### src/rtl/seq_sipo_byte_framer_if.sv
// Bus between the serial byte framer and its neighbours: the serial bit stream
// in, the byte val/rdy stream out and the sticky status flags.
interface seq_sipo_byte_framer_if;
  logic       en;
  logic       sin;
  logic       sync;
  // out_byte transfers on a rising edge where out_val && out_rdy; out_val never
  // depends on out_rdy, and out_val/out_byte hold steady until that transfer.
  logic       out_val;
  logic       out_rdy;
  logic [7:0] out_byte;
  logic       overflow;
  logic       perr;

  modport master (
    output en, sin, sync, out_rdy,
    input  out_val, out_byte, overflow, perr
  );

  modport slave (
    input  en, sin, sync, out_rdy,
    output out_val, out_byte, overflow, perr
  );
endinterface

### src/rtl/seq_sipo_byte_framer.sv
// Serial-to-byte framer with sync realignment and a 2-entry output FIFO.
// Optional odd-parity frame check enabled by defining SEQ_SIPO_BYTE_FRAMER_PARITY_EN.
module seq_sipo_byte_framer (
  input  logic                    clk,
  input  logic                    reset,
  seq_sipo_byte_framer_if.slave   bus
);

`ifdef SEQ_SIPO_BYTE_FRAMER_PARITY_EN
  localparam logic [3:0] LAST = 4'd8;
  localparam int         SR_W = 8;
`else
  // Without parity the oldest bit shifts straight into the byte, so only 7 bits need storing.
  localparam logic [3:0] LAST = 4'd7;
  localparam int         SR_W = 7;
`endif

  logic [SR_W-1:0] sr;
  logic [3:0]      cnt;
  logic [7:0]      mem [2];
  logic            rd_ptr;
  logic            wr_ptr;
  logic [1:0]      count;
  logic            overflow_q;

  logic            complete;
  logic            byte_ok;
  logic            pop;
  logic            push;
  logic [7:0]      new_byte;

  always_comb begin
    complete = bus.en && !bus.sync && (cnt == LAST);
`ifdef SEQ_SIPO_BYTE_FRAMER_PARITY_EN
    new_byte = sr;
    byte_ok  = ^{sr, bus.sin};
`else
    new_byte = {sr, bus.sin};
    byte_ok  = 1'b1;
`endif
    pop  = (count != 2'd0) && bus.out_rdy;
    // A full FIFO still accepts the byte when the head leaves in the same cycle.
    push = complete && byte_ok && ((count != 2'd2) || pop);
  end

`ifdef SEQ_SIPO_BYTE_FRAMER_PARITY_EN
  logic perr_q;

  always_ff @(posedge clk) begin
    if (!reset) begin
      perr_q <= 1'b0;
    end else if (complete && !byte_ok) begin
      perr_q <= 1'b1;
    end
  end

  assign bus.perr = perr_q;
`else
  assign bus.perr = 1'b0;
`endif

  always_ff @(posedge clk) begin
    if (!reset) begin
      sr         <= '0;
      cnt        <= 4'd0;
      mem[0]     <= 8'h00;
      mem[1]     <= 8'h00;
      rd_ptr     <= 1'b0;
      wr_ptr     <= 1'b0;
      count      <= 2'd0;
      overflow_q <= 1'b0;
    end else begin
      if (bus.en && bus.sync) begin
        sr  <= {{(SR_W-1){1'b0}}, bus.sin};
        cnt <= 4'd1;
      end else if (bus.en) begin
        sr  <= {sr[SR_W-2:0], bus.sin};
        cnt <= complete ? 4'd0 : cnt + 4'd1;
      end else if (bus.sync) begin
        sr  <= '0;
        cnt <= 4'd0;
      end

      if (push) begin
        mem[wr_ptr] <= new_byte;
        wr_ptr      <= ~wr_ptr;
      end
      if (pop) begin
        rd_ptr <= ~rd_ptr;
      end
      count <= count + {1'b0, push} - {1'b0, pop};

      if (complete && byte_ok && (count == 2'd2) && !pop) begin
        overflow_q <= 1'b1;
      end
    end
  end

  assign bus.out_val  = (count != 2'd0);
  assign bus.out_byte = mem[rd_ptr];
  assign bus.overflow = overflow_q;

endmodule

### src/flat_wrapper.sv
// flat-port wrapper written by rule: the top's interface ports become plain ports
module seq_sipo_byte_framer_flat 
  (clk, reset, bus_en, bus_sin, bus_sync, bus_out_rdy, bus_out_val, bus_out_byte, bus_overflow, bus_perr);
  seq_sipo_byte_framer_if bus_i ();
  input  logic clk;
  input  logic reset;
  input wire logic [$bits(bus_i.en)-1:0] bus_en;
  input wire logic [$bits(bus_i.sin)-1:0] bus_sin;
  input wire logic [$bits(bus_i.sync)-1:0] bus_sync;
  input wire logic [$bits(bus_i.out_rdy)-1:0] bus_out_rdy;
  output wire logic [$bits(bus_i.out_val)-1:0] bus_out_val;
  output wire logic [$bits(bus_i.out_byte)-1:0] bus_out_byte;
  output wire logic [$bits(bus_i.overflow)-1:0] bus_overflow;
  output wire logic [$bits(bus_i.perr)-1:0] bus_perr;
  assign bus_i.en = bus_en;
  assign bus_i.sin = bus_sin;
  assign bus_i.sync = bus_sync;
  assign bus_i.out_rdy = bus_out_rdy;
  assign bus_out_val = bus_i.out_val;
  assign bus_out_byte = bus_i.out_byte;
  assign bus_overflow = bus_i.overflow;
  assign bus_perr = bus_i.perr;
  seq_sipo_byte_framer u_core (.clk(clk), .reset(reset), .bus(bus_i));
endmodule
### config.mk
export PLATFORM = asap7
export DESIGN_NAME = seq_sipo_byte_framer_flat
export DESIGN_NICKNAME = d
export VERILOG_FILES = /design/src/rtl/seq_sipo_byte_framer_if.sv /design/src/rtl/seq_sipo_byte_framer.sv /design/src/flat_wrapper.sv
export SDC_FILE = /design/constraint.sdc
export NUM_CORES = 1
export LEC_CHECK = 0
export ABC_AREA = 1
export BUFFER_PORTS_ARGS = -buffer_cell BUFx2_ASAP7_75t_R
export CORE_MARGIN = 1
export CORE_UTILIZATION = 50
export CORNER = BC
export DETAILED_ROUTE_END_ITERATION = 8
export PLACE_DENSITY = 0.71
export SYNTH_ARGS = -nofsm -noshare
export SYNTH_HDL_FRONTEND = slang
export SYNTH_SLANG_ARGS = --single-unit
### constraint.sdc
# times in ps, capacitances in fF
create_clock -name clk -period 220 [get_ports clk]
set_input_delay 22 -clock clk [delete_from_list [all_inputs] [get_ports clk]]
set_output_delay 22 -clock clk [all_outputs]
set_load 0.5 [all_outputs]
# After elaboration in Yosys (flattened, before gate mapping)
# Memory sizes are Yosys's and may differ from the RTL's. A register that Yosys moved wholly into a read port is not among the register bits.
# Index checks and enable logic that the tools add are counted.
totals:
  ff_bits: 16
  mem_bits_rw: 16
  in_bits: 6
  output_inout_bits: 11
  elab_cells: 49
  mem_count: 1
mem_list:
  columns: ["name", "depth", "word_bits", "read_ports", "rd_clocked_by_memory_dff", "write_ports", "line_no", "source"]
  rows:
  - ["u_core.mem", 2, 8, 1, 1, 2, "seq_sipo_byte_framer.sv:20", "logic [7:0] mem [2];"]
op_classes:
  n_addsub: 3
  eq_ne: 3
  muxes: 16
  bitwise: 3
  reduce_logical: 15
op_table:
  columns: ["op", "n"]
  rows:
  - ["7-bit 2-to-1 mux", 2]
  - ["4-bit 2-to-1 mux", 3]
  - ["1-bit 2-to-1 mux", 10]
  - ["8-bit 2-to-1 mux", 1]
  - ["8-bit OR reduction", 1]
  - ["1-bit logical AND", 7]
  - ["4-bit by 1-bit adder with 4-bit output (second input constant)", 1]
  - ["4-bit by 3-bit equality test with 1-bit output (second input constant)", 1]
  - ["2-bit nonzero test", 2]
  - ["1-bit inverter", 3]
  - ["3-bit nonzero test", 1]
  - ["2-bit by 1-bit adder with 2-bit output", 1]
  - ["2-bit equality test (second input constant)", 1]
  - ["1-bit zero test", 2]
  - ["2-bit != test (second input constant)", 1]
  - ["2-bit OR reduction", 1]
  - ["2-bit by 1-bit subtractor with 2-bit output", 1]
  - ["1-bit logical OR", 1]

# Longest topological paths before layout
# Gate-level depths: netlist of run 1.
depth:
  word_depth: 9
  ltp_mapped: 7
  mapped_depth_nobuf: 6

# Worst setup path after synthesis of run 1
# OpenSTA, ideal clock, no wires.
synth_path:
  path_kind: "flip-flop to flip-flop"
  startpoint: "reg u_core.cnt[0]"
  endpoint: "mem u_core.mem[0][0]"
  setup_ps: 15.0
  arrival_ps: 166.4
  t_required_ps: 205.0
  setup_slack_ps: 38.6
  path_stages_with_launch: 7
  path_buffers: 0
  synth_period_minus_slack_ps: 181.4
  cell_sequence: "DFFHQNx1 -> NOR2x2 -> NAND2x2 -> NOR3x2 -> AOI21x1 -> NAND2x1 -> NAND2x1"
synth_rtl:
  columns: ["item", "line_no", "source"]
  rows:
  - ["start: declaration", "seq_sipo_byte_framer.sv:19", "logic [3:0] cnt;"]
  - ["start signal: assignment", "seq_sipo_byte_framer.sv:78", "cnt <= complete ? 4'd0 : cnt + 4'd1;"]
  - ["end: declaration", "seq_sipo_byte_framer.sv:20", null]

==> impl_metrics.csv, run 1 <==
group,metric,value,unit
sta,finalCritPeriodShare,87.0,%
sta,fmax,5220,MHz
clock_tree,cts_max_level,2,
synth,yosys_register_bits,33,
drt,post-route-drc-count,0,
sta,hold_viol_final,0,
drt,wl_per_cell,1.37,um
sta,setup_violations,0,
finish,area_delta_synth_final,10.2,%
global_routing,use_m3,10.3,%
setup_path,crit_type,"register to primary output",
setup_path,crit_arrival,169,ps
hold_path,min_path_type,"primary input to register",
clock_tree,root_buffer,"BUFx2",
synth,async_flop_share,0,%
floorplan,row_count,26,
drt,drt_iter0_markers,3,
power,p_total,426,uW
setup_path,cp_top_family,"flip-flops",
power,vdd_ir_drop_max,3.03,mV
floorplan,die_area,83.8,um2
setup_path,cp_slowest_cell,"DFFHQNx1",
drt,first_pass_iters,2,
global_routing,grt_max_degree,17,
setup_path,crit_required,198,ps
floorplan,core,49.7,um2
synth,post-synth-top-count-cell,"DFFHQNx1",
clock_tree,clock-sinks,33,
finish,antennaDiodeCount,0,
synth,synth_top_area_share,37.6,%
setup_path,crit_path_max_fanout,16,
drt,wl,350,um
floorplan,die_x,9.15,um
synth,yosys_warnings,1,
synth,synth.cell_area,25.6,um2
sta,finalCriticalPeriod,191,ps
synth,synth_area_leaders,"DFFHQNx1, NAND3x1, NAND2x1, NOR2x1, OAI21x1",
sta,finClkSkew,3.16,ps
synth,synth_area_leader_cell,"DFFHQNx1",
clock_tree,postCtsSetupRepairBufs,0,
sta,max_slew_margin,67.5,%
drt,dr_wl_m3,166,um
clock_tree,tritoncts,"built",
sta,tightest_slew,104,ps
drt,num_vias,1462,
setup_path,path_cells,"NOR2x1 > AO21x1 > BUFx2",
finish,stdcell_area,28.2,um2
global_routing,grt_busiest_layer,"M2",
clock_tree,cts_resized,0,
synth,synth_cell_types,29,
synth,yosysSeqAreaShare,37.6,%
drt,wl_m4,20,um
finish,final_nets,209,
drt,drt-m2-wl,151,um
run,max-cap-violations,0,
clock_tree,cts_hold_buf,0,
floorplan,fp.dieH,9.15,um
global_routing,use_m4,2.11,%
power,power_density,15100,nW/um2
power,total_leakage_power,16.1,nW
floorplan,io_pins,17,
clock_tree,numCtsBuffers,5,
placed_design,place_congestion,0.501,
placed_design,port_buffers,15,
placed_design,place_hpwl,271,um
drt,detail-route-antenna-nets,0,
sta,finalMaxSlewViolations,0,
global_routing,grt-ovfl-total,0,
global_routing,m2_usage,12.5,%
sta,rsz0062_at_grt,"no",
clock_tree,clockBufferDepth,2,
synth,synth-main-ff-cell,"DFFHQNx1",
status,outcome,"finished clean",
synth,ys_top_cells_by_count,"DFFHQNx1, INVx1, NAND2x1, NOR2x1, NAND3x1",
global_routing,grt_usage,5.57,%
synth,syn_inst,190,
sta,setup_tns,0,ps
synth,synth_area_per_cell,0.135,um2
finish,finalNonFillerCells,256,
global_routing,grt_pass1_vias,1388,
floorplan,initial_core_util,51.5,%
synth,syn-num-nets,196,
setup_path,setup.worst_path.start_class,"register",
placed_design,dp_cells,248,
clock_tree,clk_latency,38,ps
setup_path,worstSetupEndpointType,"primary output",
clock_tree,path_clk_slew,23,ps
global_routing,grt_pass1_wl,592,um
setup_path,worstPathBufferInverterCount,1,
drt,viasPerCell,5.71,
setup_path,max_stage_delay,81,ps
finish,fin_util,56.8,%
placed_design,post_dp_cell_area,27.3,um2
finish,drive_above_1_share,24.0,%
==> cells by family after synthesis <==
family / count (synthesis) / share of synthesized area (%)
simple gates: 77 / 35.2
buf+inv: 38 / 9.29
flops: 33 / 37.6
other cells: 1 / 0.171
compound gates: 41 / 17.8
==> flip-flops by register name, summed over array words and instances (netlist names), named ones only <==
signal,count
u_core.rd_ptr,1
u_core.cnt,4
u_core.mem,16
u_core.bus.overflow,1
u_core.sr,7
u_core.count,2
u_core.wr_ptr,1
==> metal layers <==
| layer | vias to the layer above | share of wire (%) |
|---|---|---|
| M1 | 628 | - |
| M2 | 769 | 43 |
| M3 | 51 | 47 |
| M4 | 14 | 5.7 |
| M5 | 0 | 3.1 |
| M6 | 0 | 0 |
| M7 | - | 0 |
==> worst min-delay path, stage by stage <==
cell	delay, ps
BUFx2	12
INVx2	10
AOI21x1	7
==> cell type report <==
cell class | instances | area, um2
fill | 263 | 21.5
tie | 1 | 0.0437
inverter | 27 | 1.30
multi-input combinational | 118 | 13.5
timing repair buffer | 17 | 1.27
sequential | 33 | 9.62
tap | 52 | 1.52
clock buffer | 8 | 0.904
==> through the flow <==
step	setup WS [ps]	hold WS (ps)
4_1_cts	28.0	0.133
3_3_place_gp	46.9	36.0
6_report	28.5	1.06
2_1_floorplan	38.6	26.4
5_1_grt	22.5	0.581
3_5_place_dp	44.9	36.3
==> path summary, 6_finish.rpt <==
| check | startpoint | endpoint | slack [ps] | cells past startpoint |
|---|---|---|---|---|
| setup / recovery | register | bus_out_byte[5] | 29 | 3 |
| hold / removal | reset | u_core.count[1] | 1 | 3 |
| setup reg to reg | u_core.cnt[0] | u_core.mem[0][4] | 44 | 6 |
| hold reg to reg | u_core.mem[1][3] | u_core.mem[1][3] | 36 | 1 |
==> cell usage in the layout (no fill, tap or decap) <==
cell	n
DFFHQNx1	33
INVx1	23
NAND2x1	23
BUFx2	21
NOR2x1	19
NAND3x1	17
AO21x1	11
OAI21x1	11
AND2x2	8
AO22x1	7
AOI21x1	5
OA21x2	5
NOR3x2	3
AND3x1	2
INVx2	2
BUFx12	2
BUFx3	2
NOR2x2	1
AND4x1	1
INVx3	1
NAND3x2	1
INVx5	1
NAND2x2	1
NOR3x1	1
OA211x2	1
AOI211x1	1
TIELOx1	1
==> power by group <==
| part | leakage [nW] | total [mW] | switching [mW] | internal, mW |
|---|---|---|---|---|
| combinational | 9.99 | 0.0238 | 0.0173 | 0.00652 |
| sequential | 5.44 | 0.227 | 0.00181 | 0.226 |
| clock | 0.718 | 0.174 | 0.0768 | 0.0974 |
No activity file was read; power rests on OpenSTA's default activity.
==> inputs of run 2 (changes only) <==
--- a/config.mk
+++ b/config.mk
@@ -12,6 +12,7 @@
 export CORNER = BC
 export DETAILED_ROUTE_END_ITERATION = 8
 export PLACE_DENSITY = 0.71
+export SETUP_SLACK_MARGIN = 40.0
 export SYNTH_ARGS = -nofsm -noshare
 export SYNTH_HDL_FRONTEND = slang
 export SYNTH_SLANG_ARGS = --single-unit
==> run 2 against run 1 <==
Register-to-register slack improved by 7 ps. Cell count increased by 0.78%. Largest cell class unchanged. Routed wire length increased by 5.7%. Die area unchanged. Clock skew decreased by 0.97 ps. Worst setup slack improved by 22 ps. Largest power group unchanged. Worst hold slack improved by 1.1 ps.
==> impl_metrics.csv, run 2 (synthesized netlist as in run 1, its figures left out) <==
group,metric,value,unit
status,outcome,"finished clean",
finish,seqCellArea,9.64,um2
finish,final_cell_mix,"DFFHQNx1, INVx1, NAND2x1",
clock_tree,path_clk_slew,22,ps
setup_path,crit_arrival,198,ps
drt,wl,370,um
placed_design,place_ws,48.9,ps
floorplan,row_count,26,
drt,first_pass_iters,2,
drt,detail-route-antenna-nets,0,
setup_path,setup.worst_path.start_class,"register",
clock_tree,numCtsBuffers,5,
sta,finalMaxSlewViolations,0,
drt,viasPerCell,5.73,
hold_path,hold_start,"reset",
run,max-cap-violations,0,
floorplan,core,49.7,um2
setup_path,crit_type,"register to register",
power,total_leakage_power,16.3,nW
setup_path,cp_top_family,"simple AND/OR/NAND/NOR gates",
sta,fmax,5920,MHz
finish,antennaDiodeCount,0,
drt,post-route-drc-count,0,
setup_path,worstSetupEndpointType,"register",
sta,setup_slack,51.0,ps
setup_path,worstPathBufferInverterCount,0,
drt,drt-m2-wl,154,um
floorplan,io_pins,17,
placed_design,place_congestion,0.505,
hold_path,min_path_type,"primary input to register",
setup_path,path_cells,"NOR2x2 > NAND2x2 > NOR3x2 > AOI21x1 > NAND2x1 > NAND2x1",
global_routing,grt_pass1_wl,646,um
finish,area_delta_synth_final,10.3,%
clock_tree,cts_max_level,2,
floorplan,die_area,83.8,um2
drt,dr_wl_m3,187,um
global_routing,grt_pass1_vias,1444,
global_routing,grt-ovfl-total,0,
setup_path,critPathLaunch,"u_core.cnt[0]",
clock_tree,clockBufferDepth,2,
power,power_density,13400,nW/um2
placed_design,port_buffers,15,
floorplan,die_x,9.15,um
setup_path,crit_required,249,ps
sta,setup_tns,0,ps
sta,hold_viol_final,0,
drt,drt_iter0_markers,15,
global_routing,grt_max_degree,17,
finish,largest_reg_flops,16,
global_routing,grt_usage,5.99,%
drt,wl_m4,19,um
finish,multi_input_area,13.5,um2
clock_tree,root_buffer,"BUFx2",
clock_tree,clk_latency,37,ps
clock_tree,clock-sinks,33,
setup_path,cp_slowest_cell,"DFFHQNx1",
finish,largestRegisters,"u_core.mem: 16 flops, u_core.sr: 7 flops, u_core.cnt: 4 flops",
sta,finClkSkew,2.20,ps
finish,layout_commonest_cell,"DFFHQNx1",
drt,wl_per_cell,1.43,um
floorplan,initial_core_util,51.5,%
drt,top_layer_used,"M5",
finish,finalNonFillerCells,258,
finish,nFillCells,272,
sta,rsz0062_at_grt,"no",
sta,tightest_slew,82.4,ps
finish,top_register,"u_core.mem",
placed_design,place_hpwl,284,um
sta,max_slew_margin,74.3,%
clock_tree,tritoncts,"built",
placed_design,dp_cells,248,
finish,final_nets,211,
power,vdd_ir_drop_max,2.47,mV
finish,drive_above_1_share,25.2,%
clock_tree,cts_hold_buf,0,
floorplan,fp.dieH,9.15,um
sta,finalCritPeriodShare,76.8,%
drt,num_vias,1479,
setup_path,max_stage_delay,56,ps
sta,setup_violations,0,
setup_path,rr_startpoint,"u_core.cnt[0]",
sta,finalCriticalPeriod,169,ps
setup_path,path_common_cell,"NAND2x1",
setup_path,crit_path_max_fanout,8,
## run 2: power breakdown
part           switching, mW  internal [mW]
Sequential           0.00180          0.226
Clock                 0.0768         0.0497
Combinational         0.0176        0.00735
Total                 0.0962          0.283
## run 2: per-layer routing
| metal | track usage, % | up-vias |
|---|---|---|
| M1 | - | 631 |
| M2 | 12.6 | 792 |
| M3 | 11.9 | 46 |
| M4 | 2.83 | 10 |
| M5 | 1.70 | 0 |
| M6 | 0 | 0 |
| M7 | 0 | - |
## run 2: repair_timing
item / 4_1_cts / 5_1_grt
setup endpoints to repair: 8 / 9
resized for setup: 1 / 0
pin swaps: 0 / 1
setup buffers: 0 / 2
## run 2: cell type report
| cell class | instances | share of cell area, % |
|---|---|---|
| clock inverter | 1 | 0.258 |
| multi-input combinational | 118 | 48.0 |
| timing repair buffer | 19 | 5.53 |
| tap | 52 | 5.37 |
| inverter | 27 | 4.60 |
| sequential | 33 | 34.1 |
| tie | 1 | 0.155 |
| clock buffer | 7 | 1.96 |
## run 2: final timing paths
| check | end | slack [ps] | cells after the start |
|---|---|---|---|
| setup / recovery | u_core.mem[0][1] | 51 | 6 |
| hold / removal | u_core.count[1] | 2 | 3 |
| setup reg to reg | u_core.mem[0][1] | 51 | 6 |
| hold reg to reg | u_core.mem[1][2] | 37 | 1 |
## run 2: per-stage QoR
| stage | util, % | total power [mW] | hold WS, ps | area (um2) |
|---|---|---|---|---|
| 6_report | 56.8 | 0.379 | 2.20 | 28.2 |
| 5_1_grt | 56.8 | 0.389 | 1.66 | 28.2 |
| 4_1_cts | 56.3 | 0.380 | 1.56 | 27.9 |
| 3_5_place_dp | 55.0 | 0.261 | 36.3 | 27.3 |
| 3_3_place_gp | 55.0 | 0.261 | 35.9 | 27.3 |
| 2_1_floorplan | - | 0.260 | 26.4 | 25.6 |
## run 2: tightest hold or removal path: cells and delay by family
| kind | cells | cell delay (ps) |
|---|---|---|
| AO/OA/AOI/OAI | 1 | 7 |
| buffers and inverters | 2 | 22 |
==> inputs of run 3 (changes only) <==
--- a/config.mk
+++ b/config.mk
@@ -5,7 +5,7 @@
 export SDC_FILE = /design/constraint.sdc
 export NUM_CORES = 1
 export LEC_CHECK = 0
-export ABC_AREA = 1
+export ABC_AREA = 0
 export BUFFER_PORTS_ARGS = -buffer_cell BUFx2_ASAP7_75t_R
 export CORE_MARGIN = 1
 export CORE_UTILIZATION = 50
==> constraint.sdc (replaced) <==
# times in ps, capacitances in fF
create_clock -name clk -period 160 [get_ports clk]
set_input_delay 16 -clock clk [delete_from_list [all_inputs] [get_ports clk]]
set_output_delay 16 -clock clk [all_outputs]
set_load 0.5 [all_outputs]
==> run 3 against run 2 <==
Via count grew 10%. Global-route usage increased by 0.92 points. Sequential cell count unchanged. Largest cell class unchanged. Routed wire length grew 9.7%. Utilization grew 6.8 points. Highest routed layer unchanged. Sequential share of layout area is 0.45 points higher. Worst setup slack worse by 48 ps. First-iteration DRC count grew 47%.
==> impl_metrics.csv, run 3 <==
group,metric,value,unit
setup_path,crit_path_max_fanout,16,
sta,finalCritPeriodShare,98.0,%
synth,synth_area_leaders,"DFFHQNx1, AOI211x1, NAND2x1, OA211x2, AND3x1",
global_routing,grt_pass1_wl,675,um
synth,async_flop_share,0,%
power,pwr-share-clk,36.9,%
global_routing,grt_max_degree,19,
floorplan,die_area,77.2,um2
drt,num_vias,1631,
sta,setup_slack,3.20,ps
setup_path,crit_arrival,141,ps
drt,drt-m2-wl,162,um
sta,whs,3.85,ps
synth,synth_top_area_share,41.8,%
sta,setup_tns,0,ps
power,vdd_ir_drop_max,4.55,mV
placed_design,place_ws,2.50,ps
finish,final_cell_mix,"DFFHQNx1, INVx1, BUFx2",
sta,setup_violations,0,
setup_path,worstSetupEndpointType,"primary output",
drt,wl,406,um
clock_tree,path_clk_slew,25,ps
synth,syn-num-nets,183,
sta,finalMaxSlewViolations,0,
sta,finalCriticalPeriod,157,ps
power,pwr-share-comb,6.1,%
global_routing,grt-ovfl-total,0,
placed_design,place_hpwl,272,um
clock_tree,root_buffer,"BUFx2",
finish,largest_reg_flops,16,
global_routing,grt_usage,6.91,%
floorplan,die_x,8.79,um
power,power.internal,417,uW
clock_tree,tritoncts,"built",
finish,drive_above_1_share,37.7,%
drt,wl_per_cell,1.56,um
drt,dr_wl_m3,203,um
sta,tightest_slew,104,ps
power,total_leakage_power,18.9,nW
placed_design,port_buffers,15,
power,p_sw,137,uW
synth,post-synth-top-count-cell,"DFFHQNx1",
synth,yosys_warnings,1,
finish,final_nets,217,
sta,finClkSkew,3.35,ps
drt,drt_iter0_markers,22,
setup_path,crit_required,144,ps
placed_design,place_congestion,0.476,
floorplan,core,43.7,um2
drt,first_pass_iters,2,
sta,rsz0062_at_grt,"yes",
finish,area_delta_synth_final,20.8,%
finish,largestRegisters,"u_core.mem: 16 flops, u_core.sr: 7 flops, u_core.cnt: 4 flops",
floorplan,initial_core_util,52.6,%
finish,nFillCells,240,
status,outcome,"finished clean",
finish,antennaDiodeCount,0,
clock_tree,clockBufferDepth,2,
setup_path,setup.worst_path.start_class,"register",
synth,synth_area_leader_cell,"DFFHQNx1",
floorplan,fp.dieH,8.79,um
synth,synth_cell_types,26,
clock_tree,clock-sinks,33,
drt,detail-route-antenna-nets,0,
clock_tree,cts_max_level,2,
setup_path,crit_type,"register to primary output",
power,p_sw_share,24.7,%
synth,ys_top_cells_by_count,"DFFHQNx1, INVx1, NAND2x1, AND3x1",
synth,yosysSeqAreaShare,41.8,%
finish,layout_commonest_cell,"DFFHQNx1",
sta,max_slew_margin,67.6,%
clock_tree,clk_latency,38,ps
drt,wl_m4,28,um
finish,top_register,"u_core.mem",
placed_design,dp_cells,239,
synth,synth_area_per_cell,0.130,um2
drt,post-route-drc-count,0,
hold_path,min_path_type,"primary input to register",
synth,yosys_register_bits,33,
power,seq_power_share,56.9,%
run,max-cap-violations,0,
drt,viasPerCell,6.27,
sta,fmax,6380,MHz
floorplan,row_count,24,
finish,finalNonFillerCells,260,
clock_tree,numCtsBuffers,5,
synth,synth.cell_area,23.0,um2
floorplan,io_pins,17,
synth,synth-main-ff-cell,"DFFHQNx1",
power,power_density,19900,nW/um2
sta,hold_viol_final,0,
synth,syn_inst,177,
global_routing,grt_pass1_vias,1568,
run 3: cell types whose count changed in the layout (fill, tap and decap cells not counted), sizes merged, moves of 6 or more:
cell / change
NOR2: -18
OAI21: -10
OA211: +11
AND3: +12
NAND3: -18
AO22: -7
OR3: +6
BUF: +17
AOI211: +8
OA21: +7
AND2: -6
run 3: worst paths after layout:
check / startpoint / to / slack, ps / cells after the start
setup reg to reg: u_core.cnt[0] / u_core.count[0] / 11 / 5
setup / recovery: register / bus_out_byte[5] / 3 / 4
hold / removal: reset / u_core.wr_ptr / 4 / 2
hold reg to reg: u_core.mem[1][5] / u_core.mem[1][5] / 41 / 1
run 3: area by class of cell:
type / instances / area (um2) / share of cell area, %
repair buffers: 37 / 3.34 / 12.0
clock buffers: 6 / 0.598 / 2.15
flip-flops and latches: 33 / 9.62 / 34.6
clock inverters: 2 / 0.146 / 0.524
multi-input cells: 104 / 11.4 / 40.9
well taps: 48 / 1.40 / 5.03
tie cells: 1 / 0.0437 / 0.157
inverters: 29 / 1.28 / 4.61
run 3: what timing repair did:
action,CTS,global route
gates cloned,2,0
hold buffers,4,0
endpoints found under the hold margin,3,0
endpoints found under the setup margin,32,33
setup buffers,6,1
resized for setup,11,5
pin swaps,10,0
run 3: routing by layer:
layer	up-vias	share of wire [%]	track usage [%]
M6	0	0	0
M1	672	-	-
M2	888	40	13.9
M4	11	6.9	2.95
M7	-	0	0
M3	60	50	14.3
M5	0	2.7	2.41
run 3: metrics by stage:
| stage | total power [mW] | util [%] | area [um2] |
|---|---|---|---|
| detailed placement | 0.358 | 58.4 | 25.6 |
| global placement | 0.357 | 58.4 | 25.6 |
| global route | 0.565 | 63.6 | 27.8 |
| CTS | 0.554 | 63.2 | 27.6 |
| finish | 0.553 | 63.6 | 27.8 |
| floorplan | 0.351 | - | 23.0 |
run 3: power by group through the flow:
stage          Sequential [mW]  Clock, mW  Combinational [mW]
6_report                 0.315      0.204              0.0340
4_1_cts                  0.315      0.206              0.0330
5_1_grt                  0.316      0.215              0.0352
3_3_place_gp             0.328          0              0.0296
3_5_place_dp             0.328          0              0.0299
2_1_floorplan            0.328          0              0.0229
run 3: cell families (layout without fill, tap and decap cells):
family | Yosys count | in the layout | share of synthesized area [%]
compound gates | 49 | 49 | 26.0
other cells | 1 | 1 | 0.190
simple gates | 54 | 55 | 22.6
buf+inv | 40 | 74 | 9.44
flops | 33 | 33 | 41.8
run 3: worst max-delay path, cell delays in order (launching register included):
cell	delay [ps]
DFFHQNx1	41
BUFx6f	20
NAND2x1	10
OA21x2	16
BUFx2	12
